**config.mk**
```make
export PLATFORM = asap7
export DESIGN_NAME = spi_slave_rx_fsm
export DESIGN_NICKNAME = d
export VERILOG_FILES = /design/src/rtl/spi_slave_rx_fsm.sv
export SDC_FILE = /design/constraint.sdc
export NUM_CORES = 1
export LEC_CHECK = 0
export ABC_AREA = 1
export BUFFER_PORTS_ARGS = -buffer_cell BUFx3_ASAP7_75t_R
export CAP_MARGIN = 20
export CORE_ASPECT_RATIO = 1.2
export CORE_MARGIN = 2
export CORE_UTILIZATION = 52
export CORNER = BC
export CTS_CLUSTER_SIZE = 24
export DETAILED_ROUTE_END_ITERATION = 7
export HOLD_SLACK_MARGIN = 10.0
export PLACE_DENSITY_LB_ADDON = 0.25
export SLEW_MARGIN = 20
export SYNTH_ARGS = -nofsm -noshare
export SYNTH_HDL_FRONTEND = slang
export SYNTH_SLANG_ARGS = --single-unit
```
**constraint.sdc**
```tcl
# times in ps, capacitances in fF
create_clock -name clk -period 160 [get_ports clk]
set_input_delay 32 -clock clk [delete_from_list [all_inputs] [get_ports clk]]
set_output_delay 32 -clock clk [all_outputs]
set_load 1 [all_outputs]
```
**src/rtl/spi_slave_rx_fsm.sv**
```systemverilog
// SPI slave receiver (CPOL=0, CPHA=0, MSB first) for an SPI clock asynchronous to clk.
// Inputs are synchronized, sclk rising edges are detected, and completed words are handed over with a valid/ack handshake.
module spi_slave_rx_fsm #(
  parameter int DATA_W      = 8,
  parameter int SYNC_STAGES = 2
) (
  input  logic              clk,
  input  logic              rst,
  input  logic              sclk,
  input  logic              ss,
  input  logic              mosi,
  output logic [DATA_W-1:0] rx_dat,
  output logic              rx_valid,
  input  logic              rx_ack,
  output logic              overrun,
  output logic              frame_err,
  output logic              busy
);

  typedef enum logic {
    IDLE = 1'b0,
    RECV = 1'b1
  } state_e;

  localparam int CNT_W = (DATA_W > 1) ? $clog2(DATA_W) : 1;
  localparam logic [CNT_W-1:0] LAST_BIT = CNT_W'(DATA_W - 1);

  logic [SYNC_STAGES-1:0] sclk_sync_q, sclk_sync_d;
  logic [SYNC_STAGES-1:0] ss_sync_q,   ss_sync_d;
  logic [SYNC_STAGES-1:0] mosi_sync_q, mosi_sync_d;
  logic                   sclk_prev_q, sclk_prev_d;

  state_e            state_q, state_d;
  logic [CNT_W-1:0]  cnt_q, cnt_d;
  logic [DATA_W-2:0] shift_q, shift_d;
  logic [DATA_W-1:0] rx_dat_q, rx_dat_d;
  logic              rx_valid_q, rx_valid_d;
  logic              overrun_q, overrun_d;
  logic              frame_err_q, frame_err_d;

  logic              sclk_s, ss_s, mosi_s, sclk_rise;
  logic [DATA_W-1:0] word;

  assign sclk_s    = sclk_sync_q[SYNC_STAGES-1];
  assign ss_s      = ss_sync_q[SYNC_STAGES-1];
  assign mosi_s    = mosi_sync_q[SYNC_STAGES-1];
  assign sclk_rise = sclk_s & ~sclk_prev_q;
  assign word      = {shift_q, mosi_s};

  always_comb begin
    sclk_sync_d = {sclk_sync_q[SYNC_STAGES-2:0], sclk};
    ss_sync_d   = {ss_sync_q[SYNC_STAGES-2:0], ss};
    mosi_sync_d = {mosi_sync_q[SYNC_STAGES-2:0], mosi};
    sclk_prev_d = sclk_s;
  end

  // NOTE: every output of this block gets a default first, so no path can infer a latch.
  always_comb begin
    state_d     = state_q;
    cnt_d       = cnt_q;
    shift_d     = shift_q;
    rx_dat_d    = rx_dat_q;
    rx_valid_d  = rx_valid_q & ~rx_ack;
    overrun_d   = 1'b0;
    frame_err_d = 1'b0;

    case (state_q)
      IDLE: begin
        if (!ss_s) begin
          state_d = RECV;
          cnt_d   = '0;
          shift_d = '0;
        end
      end
      RECV: begin
        // Deselect wins over a coincident sclk edge; a partial word is dropped.
        if (ss_s) begin
          state_d     = IDLE;
          frame_err_d = (cnt_q != '0);
        end else if (sclk_rise) begin
          shift_d = word[DATA_W-2:0];
          if (cnt_q == LAST_BIT) begin
            cnt_d      = '0;
            rx_dat_d   = word;
            rx_valid_d = 1'b1;
            overrun_d  = rx_valid_q & ~rx_ack;
          end else begin
            cnt_d = cnt_q + CNT_W'(1);
          end
        end
      end
      default: state_d = IDLE;
    endcase
  end

  // NOTE: sequential state uses non-blocking assignments so every flop samples pre-edge values.
  always_ff @(posedge clk or negedge rst) begin
    if (!rst) begin
      sclk_sync_q <= '0;
      ss_sync_q   <= '1;
      mosi_sync_q <= '0;
      sclk_prev_q <= 1'b0;
      state_q     <= IDLE;
      cnt_q       <= '0;
      shift_q     <= '0;
      rx_dat_q    <= '0;
      rx_valid_q  <= 1'b0;
      overrun_q   <= 1'b0;
      frame_err_q <= 1'b0;
    end else begin
      sclk_sync_q <= sclk_sync_d;
      ss_sync_q   <= ss_sync_d;
      mosi_sync_q <= mosi_sync_d;
      sclk_prev_q <= sclk_prev_d;
      state_q     <= state_d;
      cnt_q       <= cnt_d;
      shift_q     <= shift_d;
      rx_dat_q    <= rx_dat_d;
      rx_valid_q  <= rx_valid_d;
      overrun_q   <= overrun_d;
      frame_err_q <= frame_err_d;
    end
  end

  assign rx_dat    = rx_dat_q;
  assign rx_valid  = rx_valid_q;
  assign overrun   = overrun_q;
  assign frame_err = frame_err_q;
  assign busy      = (state_q == RECV);

endmodule

```
**asap7_excerpts/config.mk**
```make
# From asap7/config.mk (excerpt)
# A value set with ?= is a default, which the design's own settings replace.
export DONT_USE_CELLS          = *x1p*_ASAP7* *xp*_ASAP7*
export DONT_USE_CELLS          += SDF* ICG*
export IO_PLACER_H             ?= M4
export IO_PLACER_V             ?= M5
export PLACE_DENSITY ?= 0.60
export MIN_ROUTING_LAYER       ?= M2
export MIN_CLK_ROUTING_LAYER   ?= M4
export MAX_ROUTING_LAYER       ?= M7
```
**asap7_excerpts/tech.lef**
```lef
# From asap7/lef/asap7_tech_1x_201209.lef (excerpt)
LAYER M2
  TYPE ROUTING ;
  DIRECTION HORIZONTAL ;
  WIDTH 0.018 ;
  PITCH 0.045 0.036 ;
END M2
LAYER M3
  TYPE ROUTING ;
  DIRECTION VERTICAL ;
  PITCH 0.036 ;
  WIDTH 0.018 ;
END M3
LAYER M4
  TYPE ROUTING ;
  DIRECTION HORIZONTAL ;
  PITCH 0.048 ;
  WIDTH 0.024 ;
END M4
LAYER M5
  TYPE ROUTING ;
  DIRECTION VERTICAL ;
  PITCH 0.048 ;
  WIDTH 0.024 ;
END M5
LAYER M6
  TYPE ROUTING ;
  DIRECTION HORIZONTAL ;
  PITCH 0.064 ;
  WIDTH 0.032 ;
END M6
LAYER M7
  TYPE ROUTING ;
  DIRECTION VERTICAL ;
  PITCH 0.064 ;
  WIDTH 0.032 ;
  TYPE ROUTING ;
  DIRECTION VERTICAL ;
END M7
# From asap7/lef/asap7sc7p5t_28_R_1x_220121a.lef (excerpt)
SITE asap7sc7p5t
  CLASS CORE ;
  SIZE 0.054 BY 0.270 ;
END asap7sc7p5t
```
**asap7_excerpts/setRC.tcl**
```tcl
# From asap7/setRC.tcl (excerpt)
# Resistance in kohm and capacitance in fF, per um of wire. Final timing uses extracted values instead.
set_layer_rc -layer M2 -resistance 4.62311E-02 -capacitance 1.84542E-01
set_layer_rc -layer M3 -resistance 3.63251E-02 -capacitance 1.53955E-01
set_layer_rc -layer M4 -resistance 2.03083E-02 -capacitance 1.89434E-01
set_layer_rc -layer M5 -resistance 1.93005E-02 -capacitance 1.71593E-01
set_layer_rc -layer M6 -resistance 1.18619E-02 -capacitance 1.76146E-01
set_layer_rc -layer M7 -resistance 1.25311E-02 -capacitance 1.47030E-01
set_wire_rc -signal -resistance 3.23151E-02 -capacitance 1.73323E-01
set_wire_rc -clock -resistance 5.13971E-02 -capacitance 1.44549E-01
```
**asap7_excerpts/cells.lib**
```liberty
/* Parts of the Liberty data used for synthesis and timing (excerpt, values as in the source). It
   holds, for a selection of cell families, the type with the most total area after synthesis of the
   first run. Some cells of the worst setup path after layout of the first run are included. Delay
   tables are given for some arcs of that path. The other tables are samples, cut to their first
   index points. Units and nominal conditions, the same in each file, are given once. Other cells,
   attributes and tables are omitted. */
/* asap7/lib/NLDM/asap7sc7p5t_INVBUF_RVT_FF_nldm_220122.lib.gz */
library (asap7sc7p5t_INVBUF_RVT_FF_nldm_211120) {
  delay_model : table_lookup;
  capacitive_load_unit (1,ff);
  leakage_power_unit : "1pW";
  time_unit : "1ps";
  voltage_unit : "1V";
  input_threshold_pct_fall : 50;
  input_threshold_pct_rise : 50;
  nom_temperature : 0;
  nom_voltage : 0.77;
  output_threshold_pct_fall : 50;
  output_threshold_pct_rise : 50;
  slew_lower_threshold_pct_fall : 10;
  slew_lower_threshold_pct_rise : 10;
  slew_upper_threshold_pct_fall : 90;
  slew_upper_threshold_pct_rise : 90;
  operating_conditions (PVT_0P77V_0C) {
    process : 1;
    temperature : 0;
    voltage : 0.77;
  }
  lu_table_template (delay_template_7x7_x1) {
    variable_1 : input_net_transition;
    variable_2 : total_output_net_capacitance;
  }
  cell (BUFx3_ASAP7_75t_R) {
    area : 0.08748;
    pin (Y) {
      direction : output;
      function : "A";
      timing () {
        related_pin : "A";
        timing_sense : positive_unate;
        timing_type : combinational;
        cell_fall (delay_template_7x7_x1) {
          index_1 ("5, 10, 20, 40, 80, 160, 320");
          index_2 ("1.44, 2.88, 5.76, 11.52, 23.04, 46.08, 92.16");
          values ( \
            "12.1753, 13.7857, 16.5021, 21.2998, 30.376, 48.2728, 83.9723", \
            "13.7892, 15.4008, 18.1104, 22.91, 31.9999, 49.9048, 85.5989", \
            "16.8735, 18.4813, 21.196, 26.0084, 35.091, 52.977, 88.6855", \
            "21.4569, 23.1935, 26.0286, 30.9357, 40.0614, 57.9568, 93.6266", \
            "27.9178, 29.7985, 32.795, 37.8172, 47.0131, 64.9496, 100.498", \
            "36.7644, 38.8452, 42.1467, 47.4446, 56.6964, 74.5096, 110.114", \
            "49.6091, 51.953, 55.6697, 61.3955, 71.0156, 88.8578, 124.479" \
          );
        }
      }
    }
    pin (A) {
      direction : input;
      capacitance : 0.693513;
    }
  }
}
/* asap7/lib/NLDM/asap7sc7p5t_OA_RVT_FF_nldm_211120.lib.gz */
library (asap7sc7p5t_OA_RVT_FF_nldm_211120) {
  cell (OAI21x1_ASAP7_75t_R) {
    area : 0.11664;
    leakage_power () {
      value : 91.5746;
    }
    pin (Y) {
      direction : output;
      function : "(!A1 * !A2) + (!B)";
    }
    pin (A1) {
      direction : input;
      capacitance : 1.23921;
    }
    pin (A2) {
      direction : input;
      capacitance : 1.07892;
    }
    pin (B) {
      direction : input;
      capacitance : 1.37889;
    }
  }
}
/* asap7/lib/NLDM/asap7sc7p5t_SIMPLE_RVT_FF_nldm_211120.lib.gz */
library (asap7sc7p5t_SIMPLE_RVT_FF_nldm_250407) {
  power_lut_template (power_template_7x7) {
    variable_1 : input_transition_time;
    variable_2 : total_output_net_capacitance;
  }
  cell (NAND3x2_ASAP7_75t_R) {
    area : 0.2916;
    cell_leakage_power : 218.325;
    leakage_power () {
      value : 218.325;
    }
    pin (Y) {
      direction : output;
      function : "(!A) + (!B) + (!C)";
      internal_power () {
        related_pin : "C";
        rise_power (power_template_7x7) {
          index_1 ("5, 10");
          index_2 ("1.44, 2.88");
          values ( \
            "2.45614, 2.45969", \
            "2.41809, 2.42623" \
          );
        }
      }
    }
    pin (A) {
      direction : input;
      capacitance : 2.8911;
    }
    pin (B) {
      direction : input;
      capacitance : 2.82094;
    }
    pin (C) {
      direction : input;
      capacitance : 2.6173;
    }
  }
}
/* asap7/lib/NLDM/asap7sc7p5t_SEQ_RVT_FF_nldm_220123.lib */
library (asap7sc7p5t_SEQ_RVT_FF_nldm_220123) {
  lu_table_template (delay_template_7x7) {
    variable_1 : input_net_transition;
    variable_2 : total_output_net_capacitance;
  }
  power_lut_template (passive_power_template_7x1) {
    variable_1 : input_transition_time;
  }
  cell (DFFASRHQNx1_ASAP7_75t_R) {
    area : 0.37908;
    leakage_power () {
      value : 190.671;
    }
    pin (QN) {
      direction : output;
      function : "IQN";
      timing () {
        related_pin : "CLK";
        timing_sense : non_unate;
        timing_type : rising_edge;
        cell_fall (delay_template_7x7) {
          index_1 ("5, 10, 20, 40, 80, 160, 320");
          index_2 ("0.72, 1.44, 2.88, 5.76, 11.52, 23.04, 46.08");
          values ( \
            "36.5224, 40.4407, 46.7566, 56.3899, 71.9257, 99.6584, 153.253", \
            "38.0546, 41.9779, 48.2945, 57.9249, 73.4601, 101.169, 154.744", \
            "40.8568, 44.7739, 51.0991, 60.73, 76.2625, 103.966, 157.508", \
            "45.0069, 48.9207, 55.2367, 64.8754, 80.4174, 108.155, 161.747", \
            "50.5199, 54.4289, 60.7485, 70.3828, 85.9414, 113.695, 167.257", \
            "57.7569, 61.6462, 67.9493, 77.5765, 93.1119, 120.851, 174.49", \
            "66.8251, 70.6945, 76.9778, 86.5942, 102.135, 129.85, 183.41" \
          );
        }
      }
    }
    pin (CLK) {
      direction : input;
      capacitance : 0.503152;
      internal_power () {
        when : "(!D * !RESETN * !SETN * !QN)";
        rise_power (passive_power_template_7x1) {
          index_1 ("5, 10, 20");
          values ( \
            "0.3345, 0.32966, 0.324972" \
          );
        }
      }
    }
    pin (D) {
      direction : input;
      capacitance : 0.623429;
    }
    pin (RESETN) {
      direction : input;
      capacitance : 0.802909;
    }
    pin (SETN) {
      direction : input;
      capacitance : 1.16446;
    }
    ff (IQN,IQNN) {
      clear : "!SETN";
      clocked_on : "CLK";
      next_state : "!D";
      preset : "!RESETN";
    }
  }
}
```
Cells and area after synthesis of the first run, for the excerpt's cell types
instances and area
  cell              number  area of all instances (um^2)
  DFFASRHQNx1       29      10.993
  NAND3x2           6       1.750
  OAI21x1           13      1.516
  other types (22)  73      7.436
  total             121     21.695

Worst setup path after layout of the first run, arc by arc
Extracted parasitics: loads include the wires, and delays are computed at the effective capacitance, not at the whole load.

launch
  path type = reg2out
  launch clock arrival = 36.5 ps

arc by arc
  cell         pins     transitions  wire delay to the input (ps)  input transition (ps)  fanout  output load (fF)  cell delay (ps)
  DFFASRHQNx1  CLK->QN  rise->fall   0.0                           20.8                   1       0.90              42.0
  BUFx3        A->Y     fall->fall   0.1                           15.3                   4       7.61              20.9
  INVx5        A->Y     fall->rise   0.7                           16.9                   3       3.87              7.9
  BUFx3        A->Y     rise->rise   0.2                           9.6                    1       1.28              12.8

end of the path
  arrival time = 121.2 ps
  required time = 128.0 ps
  slack = 6.8 ps

==> results of run 1 <==
[per-stage QoR]
stage,instances,setup slack [ps],util,total power [mW]
3_3_place_gp,222,12.3,0.666,0.249
4_1_cts,237,4.83,0.703,0.485
3_5_place_dp,222,10.2,0.666,0.250
5_1_grt,244,0.171,0.718,0.502
2_1_floorplan,149,4.37,-,0.233
6_report,244,6.78,0.718,0.485
[cell type report]
type,count,area [µm²]
inverter,32,1.68
tie,29,1.27
tap,50,1.46
fill,191,11.1
sequential,29,11.0
multi-input combinational,56,8.31
timing repair buffer,40,3.62
clock buffer,8,0.948
[routing by layer]
layer,routed length (µm),global-route usage
M2,106,0.0721
M5,12,0.0178
M7,0,0
M3,176,0.0819
M4,24,0.0198
M6,0,0
[state kept, by name (all words and copies together), names as in the netlist]
name / count
busy: 1
cnt_q: 3
frame_err: 1
mosi_sync_q: 2
overrun: 1
rx_dat: 8
rx_valid: 1
sclk_prev_q: 1
sclk_sync_q: 2
shift_q: 7
ss_sync_q: 2
[how the worst min path moves through the flow]
stage / to / slack [ps] / cells after the start
global placement: sclk_sync_q[1]$_DFF_PN0_ / 31 / 1
floorplan: ss_sync_q[0]$_DFF_PN1_ / 6 / 0
CTS: overrun$_DFF_PN0_ / 12 / 2
detailed placement: sclk_sync_q[1]$_DFF_PN0_ / 31 / 1
global route: ss_sync_q[0]$_DFF_PN1_ / 12 / 3
finish: ss_sync_q[0]$_DFF_PN1_ / 14 / 3
[power breakdown]
group / internal [mW] / total (mW) / switching [mW]
Combinational: 0.0243 / 0.0656 / 0.0413
Sequential: 0.178 / 0.186 / 0.00823
Clock: 0.140 / 0.234 / 0.0941
Total: 0.342 / 0.485 / 0.144
[cell usage in the layout (no fill, tap or decap)]
master / n
OR3x1: 1
NAND2x1: 4
NAND2x2: 11
BUFx6f: 4
NOR2x1: 1
DFFASRHQNx1: 29
BUFx3: 28
AND3x4: 1
BUFx2: 13
AO21x2: 1
BUFx12: 1
NAND3x2: 6
OAI21x1: 13
NOR2x2: 4
TIEHIx1: 29
NOR3x2: 1
BUFx8: 2
INVx4: 2
NAND3x1: 2
INVx3: 4
INVx5: 1
INVx2: 1
AND3x1: 1
AOI21x1: 1
OAI22x1: 7
OA21x2: 1
AND2x2: 1
INVx1: 24
[tightest hold or removal path, delay by kind of cell]
family	cells	cell delay (ps)
buffers and inverters	3	33
[timing repair]
action,CTS,global route
hold buffers,7,1
resized for setup,0,0
hold endpoints to repair,32,4
endpoints found under the setup margin,0,1
setup buffers,0,6
[cell families after synthesis]
group | count (synthesis) | synth area share
simple gates | 33 | 0.251
other cells | 1 | 0.00202
flops | 29 | 0.507
compound gates | 23 | 0.132
buf+inv | 35 | 0.108
==> results.py, run 1 <==
metrics = {
    "cells_and_area": {
        "final_cell_area_um2": 28.3,
        "post_route_cells_drive_above_1_share": 0.423,
        "n_antenna_cell": 0,
        "final_nets": 199,
        "area_growth_pct": 30.3,
    },
    "floorplanning": {
        "initial_core_util": 0.551,
        "dieHeight_um": 11.1,
        "row_count": 25,
        "coreArea_um2": 39.4,
        "chipWidth_um": 9.90,
        "io_pins": 18,
        "die-area_um2": 110,
    },
    "synthesis": {
        "synth-main-ff-cell": "DFFASRHQNx1",
        "yosysMostFrequentCell": "DFFASRHQNx1",
        "synth_top_area_frac": 0.507,
        "async_flop_share": 1.00,
        "yosysUniqueCellTypes": 25,
        "synth_top_area_cell": "DFFASRHQNx1",
        "post_synth.cell_area_avg_um2": 0.179,
        "ys_top_cells_by_area": "DFFASRHQNx1 51%, NAND3x2 8.1%, NAND2x2 7.4%",
        "synthCells": 121,
        "postSynthRegisterBits": 29,
        "synth_warnings": 1,
        "syn_area_um2": 21.7,
        "yosysSeqAreaShare": 0.507,
        "synth_commonest_cells": "29 x DFFASRHQNx1, 24 x INVx1, 13 x OAI21x1",
    },
    "clock_network": {
        "cts_tree": "done",
        "cts_num_sinks": 29,
        "cts_root_buffer": "BUFx2",
        "htree_levels": 2,
        "clk_pin_slew_ps": 21,
        "cts_buffers": 5,
        "clk_latency_ps": 37,
        "clk_path_buf_depth": 2,
    },
    "worst_setup_path": {
        "start_kind": "register",
        "crit_end": "busy",
        "crit_required_ps": 128,
        "startpoint": "busy$_DFF_PN0_",
        "reg2reg_from": "ss_sync_q[1]$_DFF_PN1_",
        "critPathBufInv": 3,
        "slowest_delay_ps": 42,
        "cp-end-kind": "primary output",
        "critical_path_depth": 3,
        "timing.rr.end": "rx_dat[1]$_DFFE_PN0P_",
        "critPathTopFamily": "flip-flops",
        "crit_arrival_ps": 121,
        "cp_cell_sequence": "BUFx3 > INVx5 > BUFx3",
        "path_class": "reg -> out",
        "ff2ff_setup_slack_ps": 7,
        "crit_fanout": 4,
        "crit_slowest_cell": "DFFASRHQNx1",
        "cpMostUsedCell": "BUFx3",
        "worstRegToRegCells": 5,
    },
    "hold_path": {
        "worst_hold_startpoint": "ss",
        "hold_path.class": "in -> reg",
    },
    "sta": {
        "worst_hold_slack_ps": 14.3,
        "finalClockSkew_ps": 3.33,
        "slew_headroom": 0.755,
        "finalSetupTns_ps": 0,
        "drv_slew": 0,
        "finalHoldViolCount": 0,
        "max_freq_mhz": 6530,
        "rsz0062_at_grt": "no",
        "min_period_ps": 153,
        "post-route-period-util": 0.958,
        "setup_viol": 0,
        "worst_pin_slew_ps": 78.5,
    },
    "route": {
        "first_pass_iters": 2,
        "drc": 0,
        "wl_per_cell_um": 1.31,
        "num_vias": 1194,
        "wl_um": 319,
        "drt_iter0_drc": 19,
        "viasPerCell": 4.89,
        "postRouteAntennaNets": 0,
    },
    "power": {
        "pwr_density_cell_nw_per_um2": 17200,
        "ir_worst_vdd_v": 0.00681,
        "p_leak_nw": 14.1,
    },
    "job": {
        "max-cap-violations": 0,
    },
    "placement": {
        "hpwl_um": 244,
        "gp_congestion": 0.495,
        "dpl_cell_area_um2": 26.2,
        "io_buffers": 17,
    },
    "global_route": {
        "grt.total_usage": 0.0392,
        "grt_max_degree": 30,
        "grt_pass1_vias": 1192,
        "grt_overflow": 0,
        "grt_pass1_wl_um": 543,
    },
    "run_status": {
        "status": "finished clean",
    },
}
(Power assumes the default switching activity.)
==> run 2, diff against run 1 <==
--- a/config.mk
+++ b/config.mk
@@ -16,6 +16,7 @@
 export DETAILED_ROUTE_END_ITERATION = 7
 export HOLD_SLACK_MARGIN = 10.0
 export PLACE_DENSITY_LB_ADDON = 0.25
+export REMOVE_ABC_BUFFERS = 1
 export SLEW_MARGIN = 20
 export SYNTH_ARGS = -nofsm -noshare
 export SYNTH_HDL_FRONTEND = slang
==> run 2 against run 1 <==
Critical path depth unchanged. Sequential power about the same. Clock-buffer cell count decreased by 1. Worst hold slack got worse by 2.9 ps. Clock skew decreased by 0.66 ps. Non-clock buffer count decreased by 7. Core utilization decreased by 2.4 points. Global-route usage increased by 0.070 points. Largest cell class unchanged. Highest routed layer unchanged.
==> results.py, run 2 (synthesis results as in run 1) <==
metrics = {
    "run_status": {
        "status": "finished clean",
    },
    "clock_network": {
        "clk_pin_slew_ps": 19,
        "cts_buffers": 5,
        "cts_num_sinks": 29,
        "cts_tree": "done",
        "clk_path_buf_depth": 2,
        "ctsResizeCount": 0,
        "clk_latency_ps": 35,
        "htree_levels": 2,
        "cts_root_buffer": "BUFx2",
    },
    "sta": {
        "drv_slew": 0,
        "finalClockSkew_ps": 2.68,
        "setup_viol": 0,
        "fin_ws_ps": 11.1,
        "worst_hold_slack_ps": 11.4,
        "post-route-period-util": 0.931,
        "worst_pin_slew_ps": 68.0,
        "min_period_ps": 149,
        "finalHoldViolCount": 0,
        "max_freq_mhz": 6720,
        "rsz0062_at_grt": "no",
        "slew_headroom": 0.787,
    },
    "placement": {
        "gp_congestion": 0.490,
        "place_ws_ps": 5.32,
        "dpl_cell_area_um2": 25.9,
        "io_buffers": 17,
        "hpwl_um": 251,
    },
    "floorplanning": {
        "dieHeight_um": 11.1,
        "io_pins": 18,
        "die-area_um2": 110,
        "initial_core_util": 0.551,
        "coreArea_um2": 39.4,
        "row_count": 25,
        "chipWidth_um": 9.90,
    },
    "worst_setup_path": {
        "start_kind": "register",
        "path_class": "reg -> out",
        "cp-end-kind": "primary output",
        "critPathTopFamily": "flip-flops",
        "cp_cell_sequence": "BUFx6f > INVx5 > BUFx3",
        "crit_required_ps": 128,
        "timing.rr.end": "overrun$_DFF_PN0_",
        "slowest_delay_ps": 44,
        "crit_fanout": 4,
        "worstRegToRegCells": 5,
        "crit_slowest_cell": "DFFASRHQNx1",
        "critPathBufInv": 3,
        "reg2reg_from": "sclk_sync_q[1]$_DFF_PN0_",
        "ff2ff_setup_slack_ps": 11,
        "crit_arrival_ps": 117,
    },
    "route": {
        "wl_m2_um": 97,
        "postRouteAntennaNets": 0,
        "wl_m3_um": 186,
        "drc": 0,
        "drt_iter0_drc": 11,
        "wl_um": 316,
        "viasPerCell": 4.90,
        "first_pass_iters": 2,
        "wl_m4_um": 21,
        "wl_per_cell_um": 1.34,
        "num_vias": 1156,
        "dr.max_layer_used": "M5",
    },
    "cells_and_area": {
        "final_cell_area_um2": 27.3,
        "area_growth_pct": 26.0,
        "n_antenna_cell": 0,
        "final_nets": 192,
        "final_cell_mix": "29 x DFFASRHQNx1, 29 x TIEHIx1, 24 x INVx1",
        "largest_reg_flops": 8,
        "post_route_cells_drive_above_1_share": 0.398,
    },
    "global_route": {
        "grt.total_usage": 0.0399,
        "grt_overflow": 0,
        "grt_max_degree": 30,
        "grt_pass1_vias": 1226,
        "grt_pass1_wl_um": 558,
    },
    "power": {
        "ir_worst_vdd_v": 0.00734,
        "pwr_density_cell_nw_per_um2": 15100,
        "p_leak_nw": 12.9,
    },
    "hold_path": {
        "hold_path.class": "in -> async",
    },
    "job": {
        "max-cap-violations": 0,
    },
}
-- run 2: metrics by stage --
stage | setup TNS (ps) | util | cells | power, mW
floorplan | -115 | - | 146 | 0.230
global placement | 0 | 0.659 | 220 | 0.248
detailed placement | 0 | 0.659 | 220 | 0.249
CTS | 0 | 0.687 | 234 | 0.414
global route | 0 | 0.694 | 236 | 0.429
finish | 0 | 0.694 | 236 | 0.414
-- run 2: power by group --
group	internal (mW)	switching, mW
Clock	0.0778	0.0855
Combinational	0.0229	0.0416
Sequential	0.178	0.00798
-- run 2: repair_timing --
action	in CTS	in global routing
setup endpoints to repair	0	7
hold buffers	7	0
endpoints found under the hold margin	30	0
setup buffers	0	2
-- run 2: worst max path at each step --
| stage | from | end | slack [ps] | cells past startpoint |
|---|---|---|---|---|
| 6_report | busy$_DFF_PN0_ | busy | 11 | 3 |
| 5_1_grt | busy$_DFF_PN0_ | busy | 7 | 3 |
| 4_1_cts | busy$_DFF_PN0_ | busy | 0.2 | 2 |
| 3_5_place_dp | ss_sync_q[1]$_DFF_PN1_ | shift_q[1]$_DFFE_PN0P_ | 5 | 5 |
| 3_3_place_gp | ss_sync_q[1]$_DFF_PN1_ | shift_q[1]$_DFFE_PN0P_ | 9 | 5 |
| 2_1_floorplan | cnt_q[0]$_DFFE_PN0P_ | rx_dat[0]$_DFFE_PN0P_ | -14 | 4 |
-- run 2: final cells by class --
cell class	instances	area [µm²]
Fill cell	187	12.0
Clock buffer	7	0.612
Tap cell	50	1.46
Multi-Input combinational cell	56	8.31
Sequential cell	29	11.0
Tie cell	29	1.27
Timing Repair Buffer	33	3.02
Inverter	32	1.68
-- run 2: per-layer routing --
layer | vias up | track usage
M7 | - | 0
M6 | 0 | 0
M5 | 0 | 0.0130
M4 | 14 | 0.0209
M3 | 41 | 0.0905
M2 | 639 | 0.0688
M1 | 462 | -
